==> config.mk <==
export PLATFORM = ihp-sg13g2
export DESIGN_NAME = pipeline_hazard_ctrl
export DESIGN_NICKNAME = d
export VERILOG_FILES = /design/src/rtl/pipeline_pkg.sv /design/src/rtl/hazard_load_use_detect.sv /design/src/rtl/pipeline_hazard_ctrl.sv
export SDC_FILE = /design/constraint.sdc
export NUM_CORES = 1
export LEC_CHECK = 0
export ABC_AREA = 1
export BUFFER_PORTS_ARGS = -buffer_cell sg13g2_buf_2
export CAP_MARGIN = 10
export CORE_AREA = 20 20 83 86
export DETAILED_ROUTE_END_ITERATION = 16
export DIE_AREA = 0 0 103 106
export GPL_ROUTABILITY_DRIVEN = 0
export PLACE_DENSITY_LB_ADDON = 0.25
export SETUP_SLACK_MARGIN = 0.3
export SLEW_MARGIN = 20
export SYNTH_ARGS = -nofsm -noshare
export SYNTH_HDL_FRONTEND = slang
export SYNTH_SLANG_ARGS = --single-unit
==> constraint.sdc <==
create_clock -name clk_I -period 1.15 [get_ports clk_I]
set_clock_uncertainty 0.1 [all_clocks]
set_input_delay 0.1725 -clock clk_I [delete_from_list [all_inputs] [get_ports clk_I]]
set_output_delay 0.1725 -clock clk_I [all_outputs]
set_load 0.005 [all_outputs]
==> src/rtl/pipeline_pkg.sv <==
`timescale 1ns/1ps
`default_nettype none
// ============================================================================
//  Module   : pipeline_pkg
//  Brief    : Shared constants for the RV32I pipeline hazard sequencer.
//  Revision : 1.0
// ============================================================================
package pipeline_pkg;

    localparam int          REG_IDX_W = 5;
    localparam logic [31:0] NOP_INSTR = 32'h0000_0013;

    typedef logic [2:0] state_t;

    localparam state_t S_BOOT   = 3'd0;
    localparam state_t S_RUN    = 3'd1;
    localparam state_t S_DWAIT  = 3'd2;
    localparam state_t S_DRAIN  = 3'd3;
    localparam state_t S_HALTED = 3'd4;

endpackage
`default_nettype wire

==> src/rtl/hazard_load_use_detect.sv <==
`timescale 1ns/1ps
`default_nettype none
// ============================================================================
//  Module   : hazard_load_use_detect
//  Brief    : Flags an ID instruction reading the destination of a load in EX.
//  Revision : 1.0
// ============================================================================
module hazard_load_use_detect
    import pipeline_pkg::*;
(
    input  logic [REG_IDX_W-1:0] rs1,
    input  logic [REG_IDX_W-1:0] rs2,
    input  logic [REG_IDX_W-1:0] rd,
    input  logic                 rd_is_load,
    output logic                 hazard
);

    logic w_rd_live;

    // x0 is hardwired to zero, so a load targeting it never creates a dependency
    assign w_rd_live = rd_is_load && (rd != '0);
    assign hazard    = w_rd_live && ((rd == rs1) || (rd == rs2));

endmodule
`default_nettype wire

==> src/rtl/pipeline_hazard_ctrl.sv <==
`timescale 1ns/1ps
`default_nettype none
// ============================================================================
//  Module   : pipeline_hazard_ctrl
//  Brief    : Stall/flush sequencer for the 5-stage pipeline (boot, hazards,
//             memory waits, halt drain). Optional perf counters are enabled
//             with the HAZARD_PERF_CNT_EN macro.
//  Revision : 1.0
// ============================================================================
module pipeline_hazard_ctrl
    import pipeline_pkg::*;
#(
    parameter int BOOT_CYCLES   = 2,
    parameter int DWAIT_TIMEOUT = 255,
    parameter int DRAIN_CYCLES  = 4
)
(
    input  logic                 clk_I,
    input  logic                 reset_I,
    input  logic [REG_IDX_W-1:0] idRs1_I,
    input  logic [REG_IDX_W-1:0] idRs2_I,
    input  logic [REG_IDX_W-1:0] exRd_I,
    input  logic                 exMemRead_I,
    input  logic                 exBranchTaken_I,
    input  logic                 memAccess_I,
    input  logic                 dmemReady_I,
    input  logic                 imemReady_I,
    input  logic                 haltReq_I,
    output logic                 pcEnable_O,
    output logic                 pcSelTarget_O,
    output logic                 ifIdEnable_O,
    output logic                 ifIdFlush_O,
    output logic                 idExEnable_O,
    output logic                 idExFlush_O,
    output logic                 exMemEnable_O,
    output logic                 memWbFlush_O,
    output logic                 halted_O,
    output logic                 busErr_O
`ifdef HAZARD_PERF_CNT_EN
    ,
    output logic [31:0]          stallCycles_O,
    output logic [31:0]          flushCount_O
`endif
);

    localparam int BOOT_W  = (BOOT_CYCLES  > 1) ? $clog2(BOOT_CYCLES)  : 1;
    localparam int DRAIN_W = (DRAIN_CYCLES > 1) ? $clog2(DRAIN_CYCLES) : 1;

    state_t             r_state;
    state_t             w_next_state;
    logic [BOOT_W-1:0]  r_boot_cnt;
    logic [7:0]         r_wait_cnt;
    logic [DRAIN_W-1:0] r_drain_cnt;
    logic               r_bus_err;

    logic w_load_use;
    logic w_mem_stall;
    logic w_wait;
    logic w_at_limit;
    logic w_timeout;
    logic w_drain_adv;
    logic w_branch_flush;

    hazard_load_use_detect u_load_use (
        .rs1        (idRs1_I),
        .rs2        (idRs2_I),
        .rd         (exRd_I),
        .rd_is_load (exMemRead_I),
        .hazard     (w_load_use)
    );

    assign w_mem_stall = memAccess_I && !dmemReady_I;
    assign w_at_limit  = (r_wait_cnt == 8'(DWAIT_TIMEOUT));
    assign w_timeout   = w_wait && w_at_limit;
    assign busErr_O    = r_bus_err;

    always_comb begin
        pcEnable_O     = 1'b0;
        pcSelTarget_O  = 1'b0;
        ifIdEnable_O   = 1'b0;
        ifIdFlush_O    = 1'b0;
        idExEnable_O   = 1'b0;
        idExFlush_O    = 1'b0;
        exMemEnable_O  = 1'b0;
        memWbFlush_O   = 1'b0;
        halted_O       = 1'b0;
        w_next_state   = r_state;
        w_wait         = 1'b0;
        w_drain_adv    = 1'b0;
        w_branch_flush = 1'b0;

        case (r_state)
            S_BOOT: begin
                ifIdFlush_O  = 1'b1;
                idExFlush_O  = 1'b1;
                memWbFlush_O = 1'b1;
                if (r_boot_cnt == BOOT_W'(BOOT_CYCLES - 1)) begin
                    w_next_state = S_RUN;
                end
            end

            S_RUN: begin
                pcEnable_O    = 1'b1;
                ifIdEnable_O  = 1'b1;
                idExEnable_O  = 1'b1;
                exMemEnable_O = 1'b1;
                if (w_mem_stall) begin
                    pcEnable_O    = 1'b0;
                    ifIdEnable_O  = 1'b0;
                    idExEnable_O  = 1'b0;
                    exMemEnable_O = 1'b0;
                    memWbFlush_O  = 1'b1;
                    w_wait        = 1'b1;
                    w_next_state  = S_DWAIT;
                end else if (exBranchTaken_I) begin
                    // Younger instructions are wrong-path, so their hazards and halts are moot
                    pcSelTarget_O  = 1'b1;
                    ifIdFlush_O    = 1'b1;
                    idExFlush_O    = 1'b1;
                    w_branch_flush = 1'b1;
                end else if (w_load_use) begin
                    pcEnable_O   = 1'b0;
                    ifIdEnable_O = 1'b0;
                    idExFlush_O  = 1'b1;
                end else if (!imemReady_I) begin
                    pcEnable_O  = 1'b0;
                    ifIdFlush_O = 1'b1;
                end else if (haltReq_I) begin
                    pcEnable_O   = 1'b0;
                    ifIdFlush_O  = 1'b1;
                    w_next_state = S_DRAIN;
                end
            end

            S_DWAIT: begin
                if (dmemReady_I) begin
                    pcEnable_O    = 1'b1;
                    ifIdEnable_O  = 1'b1;
                    idExEnable_O  = 1'b1;
                    exMemEnable_O = 1'b1;
                    w_next_state  = S_RUN;
                end else begin
                    memWbFlush_O = 1'b1;
                    w_wait       = 1'b1;
                    if (w_at_limit) begin
                        w_next_state = S_HALTED;
                    end
                end
            end

            S_DRAIN: begin
                if (w_mem_stall) begin
                    memWbFlush_O = 1'b1;
                    w_wait       = 1'b1;
                    if (w_at_limit) begin
                        w_next_state = S_HALTED;
                    end
                end else begin
                    ifIdEnable_O  = 1'b1;
                    ifIdFlush_O   = 1'b1;
                    idExEnable_O  = 1'b1;
                    exMemEnable_O = 1'b1;
                    w_drain_adv   = 1'b1;
                    if (r_drain_cnt == DRAIN_W'(DRAIN_CYCLES - 1)) begin
                        w_next_state = S_HALTED;
                    end
                end
            end

            S_HALTED: begin
                ifIdFlush_O  = 1'b1;
                idExFlush_O  = 1'b1;
                memWbFlush_O = 1'b1;
                halted_O     = 1'b1;
            end

            default: begin
                ifIdFlush_O  = 1'b1;
                idExFlush_O  = 1'b1;
                memWbFlush_O = 1'b1;
                w_next_state = S_BOOT;
            end
        endcase
    end

    always_ff @(posedge clk_I or negedge reset_I) begin
        if (!reset_I) begin
            r_state     <= S_BOOT;
            r_boot_cnt  <= '0;
            r_wait_cnt  <= '0;
            r_drain_cnt <= '0;
            r_bus_err   <= 1'b0;
        end else begin
            r_state <= w_next_state;

            if (r_state == S_BOOT) begin
                r_boot_cnt <= r_boot_cnt + 1'b1;
            end else begin
                r_boot_cnt <= '0;
            end

            // Counts consecutive wait cycles, including the one that left S_RUN
            if (w_wait) begin
                r_wait_cnt <= w_at_limit ? r_wait_cnt : r_wait_cnt + 8'd1;
            end else begin
                r_wait_cnt <= '0;
            end

            if (r_state != S_DRAIN) begin
                r_drain_cnt <= '0;
            end else if (w_drain_adv) begin
                r_drain_cnt <= r_drain_cnt + 1'b1;
            end

            if (w_timeout) begin
                r_bus_err <= 1'b1;
            end
        end
    end

`ifdef HAZARD_PERF_CNT_EN
    logic [31:0] r_stall_cycles;
    logic [31:0] r_flush_count;
    logic        w_stall_cycle;

    assign w_stall_cycle = ((r_state == S_RUN) || (r_state == S_DWAIT)) && !pcEnable_O;
    assign stallCycles_O = r_stall_cycles;
    assign flushCount_O  = r_flush_count;

    always_ff @(posedge clk_I or negedge reset_I) begin
        if (!reset_I) begin
            r_stall_cycles <= '0;
            r_flush_count  <= '0;
        end else begin
            if (w_stall_cycle) begin
                r_stall_cycles <= r_stall_cycles + 32'd1;
            end
            if (w_branch_flush) begin
                r_flush_count <= r_flush_count + 32'd1;
            end
        end
    end
`endif

endmodule
`default_nettype wire

=== After elaboration in Yosys (flattened, before gate mapping) ===
Index checks and enable logic that the tools add are counted.

* Flip-flop bits (word level): 15
* Latch bits: 0
* Bits in writable memories: 0
* Memory bits (read-only): 0
* Bits of input ports: 23
* Output and inout port bits: 10
* Word-level logic and storage cells: 85
* Memories: 0

* $add $sub $neg: 3
* $mul: 0
* Divide/modulo/power cells: 0
* $lt $le $gt $ge: 0
* Equal/unequal tests: 16
* Shifts and indexed selects: 0
* Muxes and demuxes: 48
* Bitwise gates (word level): 1
* Reductions and logical operators: 12

{| class="wikitable"
|+ Operators by type and width
! kind !! number
|-
| 3-bit two-way mux || 10
|-
| 1-bit two-way mux || 26
|-
| 8-bit two-way mux || 2
|-
| 3-bit != test, second input constant || 5
|-
| 3-bit one-hot mux with 5 select lines || 1
|-
| 5-bit equality test || 2
|-
| 1-bit one-hot mux with 2 select lines || 5
|-
| 8-bit by 1-bit adder with 8-bit output, second input constant || 1
|-
| 8-bit equality test, second input constant || 1
|-
| 7-bit AND reduction || 1
|-
| 3-bit by 2-bit equality test with 1-bit output, second input constant || 2
|-
| 1-bit one-hot mux with 3 select lines || 2
|-
| 5-bit nonzero test || 1
|-
| 1-bit logical AND || 4
|-
| 2-bit two-way mux || 2
|-
| 2-bit != test, second input constant || 2
|-
| 2-bit OR reduction || 2
|-
| 3-bit by 1-bit equality test with 1-bit output, second input constant || 1
|-
| 3-bit equality test, second input constant || 1
|-
| 3-bit zero test || 1
|-
| 3-bit by 2-bit != test with 1-bit output, second input constant || 1
|-
| 2-bit by 1-bit adder with 2-bit output, second input constant || 1
|-
| 2-bit equality test, second input constant || 1
|-
| 2-bit nonzero test || 1
|-
| 4 further kinds || 4
|}

=== Depth between registers and ports, before layout ===
Gate-level depths: netlist of the first run.

* Depth after elaboration: 7
* Gate-level depth with buffers: 10
* Mapped depth without buffers: 10

=== Modules after synthesis ===
Synthesis of the first run repeated with hierarchy kept, for this count alone.

* Cells, all modules: 142
* Area, all modules: 1879.7 sq um

{| class="wikitable"
|+ Modules (own cells, without submodules)
! module !! times used !! cells an instance !! area each (sq um) !! sequential area each (sq um)
|-
| pipeline_hazard_ctrl || 1 || 112 || 1594.9 || 734.8
|-
| hazard_load_use_detect || 1 || 30 || 284.9 || 0.0
|}

=== Least setup slack after synthesis of the first run ===
OpenSTA, ideal clock, no wires.

* Path type: input-to-output
* Start point: input port memAccess_I
* End point: output port idExEnable_O
* Arrival time: 0.819 ns
* Required time: 0.877 ns
* Slack: 0.058 ns
* Stages on the path: 8
* Buffers on the path: 1
* Cell sequence: inv_1 -> nor2_1 -> inv_1 -> o21ai_1 -> inv_2 -> nand2_1 -> inv_1 -> buf_1

* Word-level cells in the longest chain between the ends: 3

{| class="wikitable"
|+ RTL lines
! what !! line !! text
|-
| start, declared || pipeline_hazard_ctrl.sv:25 || <nowiki>input logic memAccess_I,</nowiki>
|-
| 1-bit logical AND || pipeline_hazard_ctrl.sv:72 || <nowiki>assign w_mem_stall = memAccess_I && !dmemReady_I;</nowiki>
|-
| 1-bit two-way mux || n/a ||
|-
| 1-bit one-hot mux with 2 select lines || n/a ||
|-
| end, declared || pipeline_hazard_ctrl.sv:33 || <nowiki>output logic idExEnable_O,</nowiki>
|}

Every way passes these cells.

=== Worst setup path in the final report of the first run ===
* Start point: register r_state[0]
* End point: output port idExEnable_O

* Word-level cells in the longest chain between the ends: 3
* Elaborated cells between the ends (all ways): 5
* Classes of those cells: 3 x eq/ne; 1 x mux; 1 x reduce/logical

{| class="wikitable"
|+ RTL lines
! what !! line !! text
|-
| start, declared || pipeline_hazard_ctrl.sv:49 || <nowiki>state_t r_state;</nowiki>
|-
| start signal, assigned || pipeline_hazard_ctrl.sv:194 || <nowiki>r_state <= w_next_state;</nowiki>
|-
| 3-bit by 1-bit equality test with 1-bit output or 3-bit by 2-bit equality test with 1-bit output (tied branches) || pipeline_hazard_ctrl.sv:92 || <nowiki>case (r_state)</nowiki>
|-
| 2-bit OR reduction (no source line) || n/a ||
|-
| 1-bit one-hot mux with 2 select lines (*) || pipeline_hazard_ctrl.sv:92 ||
|}

Mark *: on every way between the ends. The rest lies on a longest branch, timed or not.

==> reports/metrics.yaml, run 1 <==
required_ns: 0.88
yosys_register_bits: 15
cts_tree: "done"
clkSinkCount: 15
r2r_slack_ns: -0.17
layout_setup_ws_ns: -0.1957
cts_root_buf: "buf_2"
rsz0062_at_grt: "true"
tightest_slew_ns: 0.2819
dpl_cell_area_mm2: 0.002195
layout_min_cycle_time_ns: 1.346
postLayoutCoreUtil_pct: 69.42
setup_violations: 20
p_leak_nw: 88.45
nets: 246
dpl.hpwl_um: 3235
htree_num_levels: 2
synth_top_area_share_pct: 40.87
post-route-period-util_pct: 117.0
clockBufferDepth: 2
wl_per_cell_um: 21.10
die_area_mm2: 0.01092
synth_cell_types: 21
drt_first_pass_iters: 4
final_max_slew_viol_count: 0
ir_worst_vdd_mv: 4.900
powerDensity_mw_per_mm2: 383.1
path_max_fanout: 3
final_cells: 224
tap_cells: 0
drt_iter0_markers: 139
io_pins: 33
numCtsBuffers: 5
vias: 1216
viasPerCell: 5.429
core_mm2: 0.003774
outcome: "finished, violations left"
end_kind: "output pin"
grt_use_total_pct: 6.175
finalHoldViolations: 0
port_buffers: 32
hold-worst-slack_ns: 0.1304
seq_area_frac_synth_pct: 40.87
synth_nets: 162
syn_avg_cell_area_um2: 12.94
reg2reg_depth: 14
violations: "negative setup slack"
grt_max_degree: 9
postRouteAntennaNets: 0
area_growth_pct: 45.71
netlist_instances: 139
n_antenna_cell: 0
synth_flop_cell: "dfrbpq_1"
start_util_pct: 47.64
die_w_um: 103
clk_pin_slew_ns: 0.05
yosys.area.top_type: "dfrbpq_1"
worst_slew_margin_rel_pct: 88.76
regToRegStartpoint: "r_state[0]"
dp_cells: 181
synth_area_mm2: 0.001798
maxCapViolations: 0
antenna_found_initial: 0
arrival_ns: 1.07
worstSetupPathType: "reg2out"
drv_fanout: 0
reg2reg_to: "r_state[0]"
fin_area_mm2: 0.002620
fillers: 185
drive_above_1_share_pct: 40.63
die_y_um: 106
synth_warnings: 1
synth_area_leaders: "dfrbpq_1 41%, nand2_1 10%, xnor2_1 7.3%, inv_1 6.4%, nor2_1 6.1%"
startpoint_type: "flip-flop"
routed_wl_um: 4726
drc: 0
rows: 16
min_path_type: "in2async"
insertion_delay_ns: 0.18
first_global_vias: 1176
grt_pass1_wl_um: 7243
max_freq_ghz: 0.7431
grt-ovfl-total: 0
critical path, stage by stage (launching register included):
cell      delay [ns]
dfrbpq_2        0.20
inv_2           0.03
nor2_2          0.07
buf_1           0.09
buf_2           0.08
inv_2           0.03
o21ai_1         0.16
inv_2           0.07
nand2_2         0.04
inv_2           0.03
buf_2           0.07
logic make-up (layout without fill, tap and decap cells):
group                     after synthesis  in the layout  synth area share (%)
and+or+nand+nor                        69             69                 32.19
buffers and inverters                  25            110                 7.972
AOI/OAI and AO/OA                      18             18                 9.280
DFF                                    15             15                 40.87
xor gates and xnor gates               12             12                 9.688
routing by layer:
| layer | wire length, um | vias up | global-route usage [%] | part of all wire, % |
|---|---|---|---|---|
| Metal4 | 378 | 5 | 0.6437 | 8.0 |
| Metal3 | 1646 | 66 | 7.702 | 35 |
| Metal1 | - | 617 | - | - |
| Metal5 | 35 | - | 0 | 0.74 |
| Metal2 | 2665 | 528 | 18.07 | 56 |
registers in the layout, summed over array words and instances (netlist names):
signal	cells
r_boot_cnt	1
r_wait_cnt	8
busErr_O	1
r_drain_cnt	2
r_state	3
Yosys cell counts (all sizes together) (2+ instances only):
master   n
a21oi    6
a22oi    2
dfrbpq  15
inv     24
nand2   28
nand2b   3
nand3   10
nor2    19
nor2b    2
nor3     4
o21ai   10
xnor2    9
xor2     3
cell type report:
class / count / area (um^2) / share of cell area (%)
clock buffer: 7 / 59.88 / 2.285
clock inverter: 1 / 5.443 / 0.2078
inverter: 24 / 150.6 / 5.748
multi-input combinational: 99 / 994.3 / 37.95
sequential: 15 / 742.1 / 28.32
timing repair buffer: 78 / 667.7 / 25.48
cells in the final DEF (no fill, tap or decap):
cell type,count
o21ai_1,10
buf_1,35
xor2_1,3
inv_1,14
buf_4,1
a22oi_1,2
nand3_1,10
nor4_1,1
a21oi_1,5
nand2_1,17
xnor2_1,9
nand2b_2,1
nor2_2,11
nor3_1,2
dfrbpq_1,11
nand2b_1,2
dfrbpq_2,4
nand4_1,1
inv_2,11
nor2b_1,2
nand3b_1,1
nor3_2,2
a21oi_2,1
buf_2,48
buf_8,1
nand2_2,11
nor2_1,8
per-stage QoR:
stage / total power [mW] / TNS (ns) / worst slack, ns
global route: 1.038 / -3.957 / -0.2740
CTS: 1.007 / -0.9608 / -0.1119
global placement: 0.7755 / 0 / 0.01536
detailed placement: 0.7783 / -0.03631 / -0.01433
floorplan: 0.7357 / 0 / 0.1181
finish: 1.004 / -2.567 / -0.1957
how the worst max path moves through the flow:
stage / start / end / slack [ns] / cells after the start
after floorplan: r_wait_cnt[0] / r_wait_cnt[2] / 0.12 / 9
after global placement: exRd_I[3] / r_state[0] / 0.02 / 11
after detailed placement: exRd_I[3] / r_state[2] / -0.01 / 10
after CTS: r_state[2] / pcEnable_O / -0.11 / 5
after global routing: r_state[0] / exMemEnable_O / -0.27 / 10
final: r_state[0] / idExEnable_O / -0.20 / 10
power by group:
| group | total, mW | internal, mW | switching [mW] |
|---|---|---|---|
| Combinational | 0.0714 | 0.0364 | 0.0350 |
| Sequential | 0.697 | 0.697 | 0 |
| Clock | 0.235 | 0.108 | 0.127 |
| Total | 1.00 | 0.841 | 0.162 |
timing repair:
action,4_1_cts,5_1_grt
hold buffers,0,0
endpoints found under the setup margin,23,24
pin swaps,10,6
setup buffers,27,8
gates resized for setup,19,13
Power figures use the tool's default switching activity.
==> inputs of run 2 (changes only) <==
--- a/config.mk
+++ b/config.mk
@@ -8,11 +8,10 @@
 export ABC_AREA = 1
 export BUFFER_PORTS_ARGS = -buffer_cell sg13g2_buf_2
 export CAP_MARGIN = 10
-export CORE_AREA = 20 20 83 86
+export CORE_AREA = 18 18 81 84
 export DETAILED_ROUTE_END_ITERATION = 16
-export DIE_AREA = 0 0 103 106
-export GPL_ROUTABILITY_DRIVEN = 0
-export PLACE_DENSITY_LB_ADDON = 0.25
+export DIE_AREA = 0 0 99 102
+export PLACE_DENSITY = 0.72
 export SETUP_SLACK_MARGIN = 0.3
 export SLEW_MARGIN = 20
 export SYNTH_ARGS = -nofsm -noshare
==> reports/metrics.yaml, run 2 (synthesis gave the netlist of run 1 again) <==
regArea_um2: 747.5
end_kind: "flip-flop"
start_util_pct: 44.84
min_path_type: "in2async"
post-route-period-util_pct: 119.4
regMostFlops: "r_wait_cnt"
worst_slew_margin_rel_pct: 92.59
max_freq_ghz: 0.7282
layout_min_cycle_time_ns: 1.373
finalHoldViolations: 0
grt-ovfl-total: 0
clk_pin_slew_ns: 0.05
drt_iter0_markers: 100
rsz0062_at_grt: "true"
insertion_delay_ns: 0.19
die_area_mm2: 0.01010
maxCapViolations: 0
viasPerCell: 5.188
regToRegStartpoint: "r_state[0]"
reg2reg_to: "r_state[1]"
final_max_slew_viol_count: 0
wl_per_cell_um: 20.36
final_common_cell: "buf_2"
powerDensity_mw_per_mm2: 354.8
tightest_slew_ns: 0.1858
die_y_um: 102
postRouteAntennaNets: 0
ctsHoldBuffers: 0
port_buffers: 32
htree_num_levels: 2
core_mm2: 0.004010
max_stage_delay_ns: 0.21
antenna_found_initial: 0
worstSetupPathType: "reg2reg"
gp_congestion: 0.5227
required_ns: 1.13
drv_fanout: 0
grt_pass1_wl_um: 7135
finalPower_mw: 0.9715
reg2reg_depth: 15
p_leak_nw: 98.56
clkSinkCount: 15
grt_max_degree: 9
hold-worst-slack_ns: 0.1489
cpMostUsedCell: "buf_1"
startpoint_type: "flip-flop"
grt_use_total_pct: 6.571
layout_common_cells: "46 x buf_2, 33 x buf_1, 19 x nand2_1"
rows: 17
numCtsBuffers: 5
n_antenna_cell: 0
largest_register_ffs: 8
slowest_stage: "dfrbpq_2"
path_max_fanout: 2
drive_above_1_share_pct: 43.75
drt_first_pass_iters: 4
cts_tree: "done"
dpl.hpwl_um: 3120
first_global_vias: 1116
ir_worst_vdd_mv: 5.710
path_cells: "inv_4 -> nor2_2 -> nand2_2 -> buf_2 -> buf_1 -> buf_1 -> buf_1 -> buf_1 -> buf_2 -> buf_1 -> buf_1 -> buf_1 -> o21ai_1 -> nand3_1 -> nand2_1"
nets: 248
arrival_ns: 1.35
r2r_slack_ns: -0.22
vias: 1162
violations: "negative setup slack"
area_growth_pct: 52.27
setup_violations: 17
die_w_um: 99
clockBufferDepth: 2
multi_input_area_mm2: 0.001018
cts_root_buf: "buf_2"
largest_registers: "r_wait_cnt: 8 flops, r_state: 3 flops, r_drain_cnt: 2 flops"
fillers: 199
path_buf_inv: 10
io_pins: 33
tap_cells: 0
layout_setup_ws_ns: -0.2232
drc: 0
cp_top_family: "buffers and inverters"
outcome: "finished, violations left"
routed_wl_um: 4561
-- run 2: layout make-up --
type	instances	share of cell area, %
multi-input cells	99	37.18
clock inverters	1	0.1988
inverters	24	5.699
flip-flops and latches	15	27.30
clock buffers	5	1.657
repair buffers	80	27.97
-- run 2: stage by stage --
step	instance area, um^2	setup slack (ns)	TNS (ns)	instances	utilization, %
final	2738	-0.2232	-2.097	224	68.28
after detailed placement	2195	-0.001502	-0.001502	181	54.75
after global placement	2195	0.03058	0	181	54.75
after floorplan	1822	0.1181	0	139	-
after global routing	2738	-0.3184	-3.789	224	68.28
after CTS	2640	-0.09744	-0.8325	216	65.84
-- run 2: what timing repair did --
action,in CTS,in global routing
gates cloned,0,0
gates resized for setup,31,12
endpoints found under the setup margin,23,24
pin swaps,11,8
setup buffers,29,8
hold endpoints to repair,0,0
-- run 2: how the worst max path moves through the flow --
stage                        startpoint            end  slack [ns]  cells after the start
after detailed placement     r_state[0]     pcEnable_O      -0.002                      9
after global placement       r_state[0]     pcEnable_O        0.03                      9
final                        r_state[0]     r_state[1]       -0.22                     15
after CTS                    r_state[0]    idExFlush_O        -0.1                      8
after global routing         r_state[0]     r_state[1]       -0.32                     15
after floorplan           r_wait_cnt[0]  r_wait_cnt[2]        0.12                      9
-- run 2: worst register-to-register path, stage delays in order, from the launching register on --
cell and delay, ns:
dfrbpq_2 0.21, inv_4 0.03, nor2_2 0.07, nand2_2 0.08, buf_2 0.09, buf_1 0.06
buf_1 0.06, buf_1 0.06, buf_1 0.07, buf_2 0.07, buf_1 0.07, buf_1 0.07
buf_1 0.06, o21ai_1 0.04, nand3_1 0.08, nand2_1 0.04
-- run 2: routing by layer --
layer	wire length, um	GRT usage [%]	part of all wire, %	vias to the layer above
Metal1	-	-	-	620
Metal2	2708	18.71	59	505
Metal3	1626	8.436	36	37
Metal4	225	0.2351	4.9	0
Metal5	0	0	0	-
-- run 2: report_power, final --
group	switching, mW	internal, mW
Combinational	0.0356	0.0364
Sequential	0	0.699
Clock	0.113	0.0882
Total	0.148	0.823
==> inputs of run 3 (changes only) <==
--- a/config.mk
+++ b/config.mk
@@ -11,7 +11,7 @@
 export CORE_AREA = 18 18 81 84
 export DETAILED_ROUTE_END_ITERATION = 16
 export DIE_AREA = 0 0 99 102
-export PLACE_DENSITY = 0.72
+export PLACE_DENSITY = 0.83
 export SETUP_SLACK_MARGIN = 0.3
 export SLEW_MARGIN = 20
 export SYNTH_ARGS = -nofsm -noshare
==> reports/metrics.yaml, run 3 (synthesis gave the netlist of run 1 again) <==
clockBufferDepth: 2
clkSinkCount: 15
r2r_slack_ns: -0.06
htree_num_levels: 2
layout_common_cells: "44 x buf_2, 27 x buf_1, 18 x nand2_1"
final_cells: 213
cts_tree: "done"
wl_per_cell_um: 20.34
max_freq_ghz: 0.7893
die_y_um: 102
startpoint: "r_state[0]"
reg2reg_depth: 12
n_antenna_cell: 0
grt_pass1_wl_um: 7027
end_kind: "output pin"
vias: 1108
drc: 0
dpl.hpwl_um: 3186
p_sw_share_pct: 16.37
first_global_vias: 1131
startpoint_type: "flip-flop"
wl_metal4_um: 139
fillers: 212
largest_register_ffs: 8
combPwrFrac_pct: 7.2
gp_congestion: 0.6093
tightest_slew_ns: 0.2087
regArea_um2: 743.9
ctsHoldBuffers: 0
violations: "negative setup slack"
layout_min_cycle_time_ns: 1.267
wirelength_metal2_um: 2445
cts_root_buf: "buf_2"
path_max_fanout: 3
min_path_type: "in2async"
nets: 235
area_growth_pct: 44.00
slowest_stage: "nor4_2"
numCtsBuffers: 5
grt_use_total_pct: 6.310
required_ns: 0.88
final_max_slew_viol_count: 0
drt_iter0_markers: 107
antenna_found_initial: 0
final_common_cell: "buf_2"
path_buf_inv: 3
post-route-period-util_pct: 110.2
regMostFlops: "r_wait_cnt"
insertion_delay_ns: 0.19
setup_violations: 12
port_buffers: 32
die_w_um: 99
tns_ns: -0.7515
drt_first_pass_iters: 4
p_leak_nw: 102.9
outcome: "finished, violations left"
core_mm2: 0.004010
postLayoutCoreUtil_pct: 64.57
arrival_ns: 0.99
finalHoldViolations: 0
p_int_mw: 0.8413
grt-ovfl-total: 0
tap_cells: 0
maxCapViolations: 0
layout_setup_ws_ns: -0.1170
clk_pin_slew_ns: 0.06
drive_above_1_share_pct: 42.72
reg2reg_to: "r_state[0]"
powerDensity_mw_per_mm2: 388.6
p_clk_share_pct: 23.5
critical_path_depth: 6
max_stage_delay_ns: 0.22
die_area_mm2: 0.01010
routed_wl_um: 4333
worstSetupPathType: "reg2out"
grt_max_degree: 9
endpoint: "pcEnable_O"
rows: 17
worst_slew_margin_rel_pct: 91.68
io_pins: 33
regToRegStartpoint: "r_state[0]"
switchingPower_mw: 0.1647
start_util_pct: 44.84
seqPwrFrac_pct: 69.3
cp_top_family: "simple AND/OR/NAND/NOR gates"
dp_cells: 180
viasPerCell: 5.202
ir_worst_vdd_mv: 2.836
metal3_wirelength_um: 1748
postRouteAntennaNets: 0
largest_registers: "r_wait_cnt: 8 flops, r_state: 3 flops, r_drain_cnt: 2 flops"
cpMostUsedCell: "buf_2"
preCtsSetupSlack_ns: -0.01088
drv_fanout: 0
multi_input_area_mm2: 0.001022
rsz0062_at_grt: "true"
path_cells: "buf_2 -> buf_8 -> nor4_2 -> nor2_2 -> o21ai_1 -> buf_2"
run 3: per-stage QoR:
stage	hold slack [ns]	area (um^2)	total power, mW
after global placement	0.1380	2188	0.7755
after CTS	0.1292	2493	1.009
after global routing	0.1198	2589	1.040
after floorplan	0.1261	1822	0.7357
after detailed placement	0.1543	2188	0.7791
final	0.1277	2589	1.006
run 3: worst min path at each step:
stage	startpoint	cells past startpoint	end
3_5_place_dp	r_boot_cnt	1	r_boot_cnt
4_1_cts	reset_I	1	r_wait_cnt[4]
2_1_floorplan	r_boot_cnt	1	r_boot_cnt
6_report	reset_I	1	r_wait_cnt[4]
5_1_grt	reset_I	1	r_wait_cnt[4]
3_3_place_gp	r_boot_cnt	1	r_boot_cnt
run 3: layout make-up:
cell class / count / area share [%]
Clock inverter: 1 / 0.2102
Inverter: 24 / 6.237
Timing Repair Buffer: 67 / 23.06
Clock buffer: 7 / 2.313
Multi-Input combinational cell: 99 / 39.45
Sequential cell: 15 / 28.73
run 3: layer usage:
layer	share of wire, %	track usage (%)	vias to the layer above
Metal1	-	-	595
Metal2	56	16.88	480
Metal3	40	9.142	33
Metal4	3.2	0	0
Metal5	0	0	-
run 3: power groups by stage:
stage	Clock [mW]	Sequential (mW)	Combinational [mW]
floorplan	0	0.708	0.0276
global placement	0	0.708	0.0679
detailed placement	0	0.708	0.0715
CTS	0.240	0.697	0.0720
global route	0.265	0.695	0.0800
finish	0.236	0.697	0.0728
run 3: timing repair:
item                                    CTS  global route
pin swaps                                15             9
cloned                                    0             0
endpoints found under the setup margin   23            24
gates resized for setup                  24            11
setup buffers                            18             7
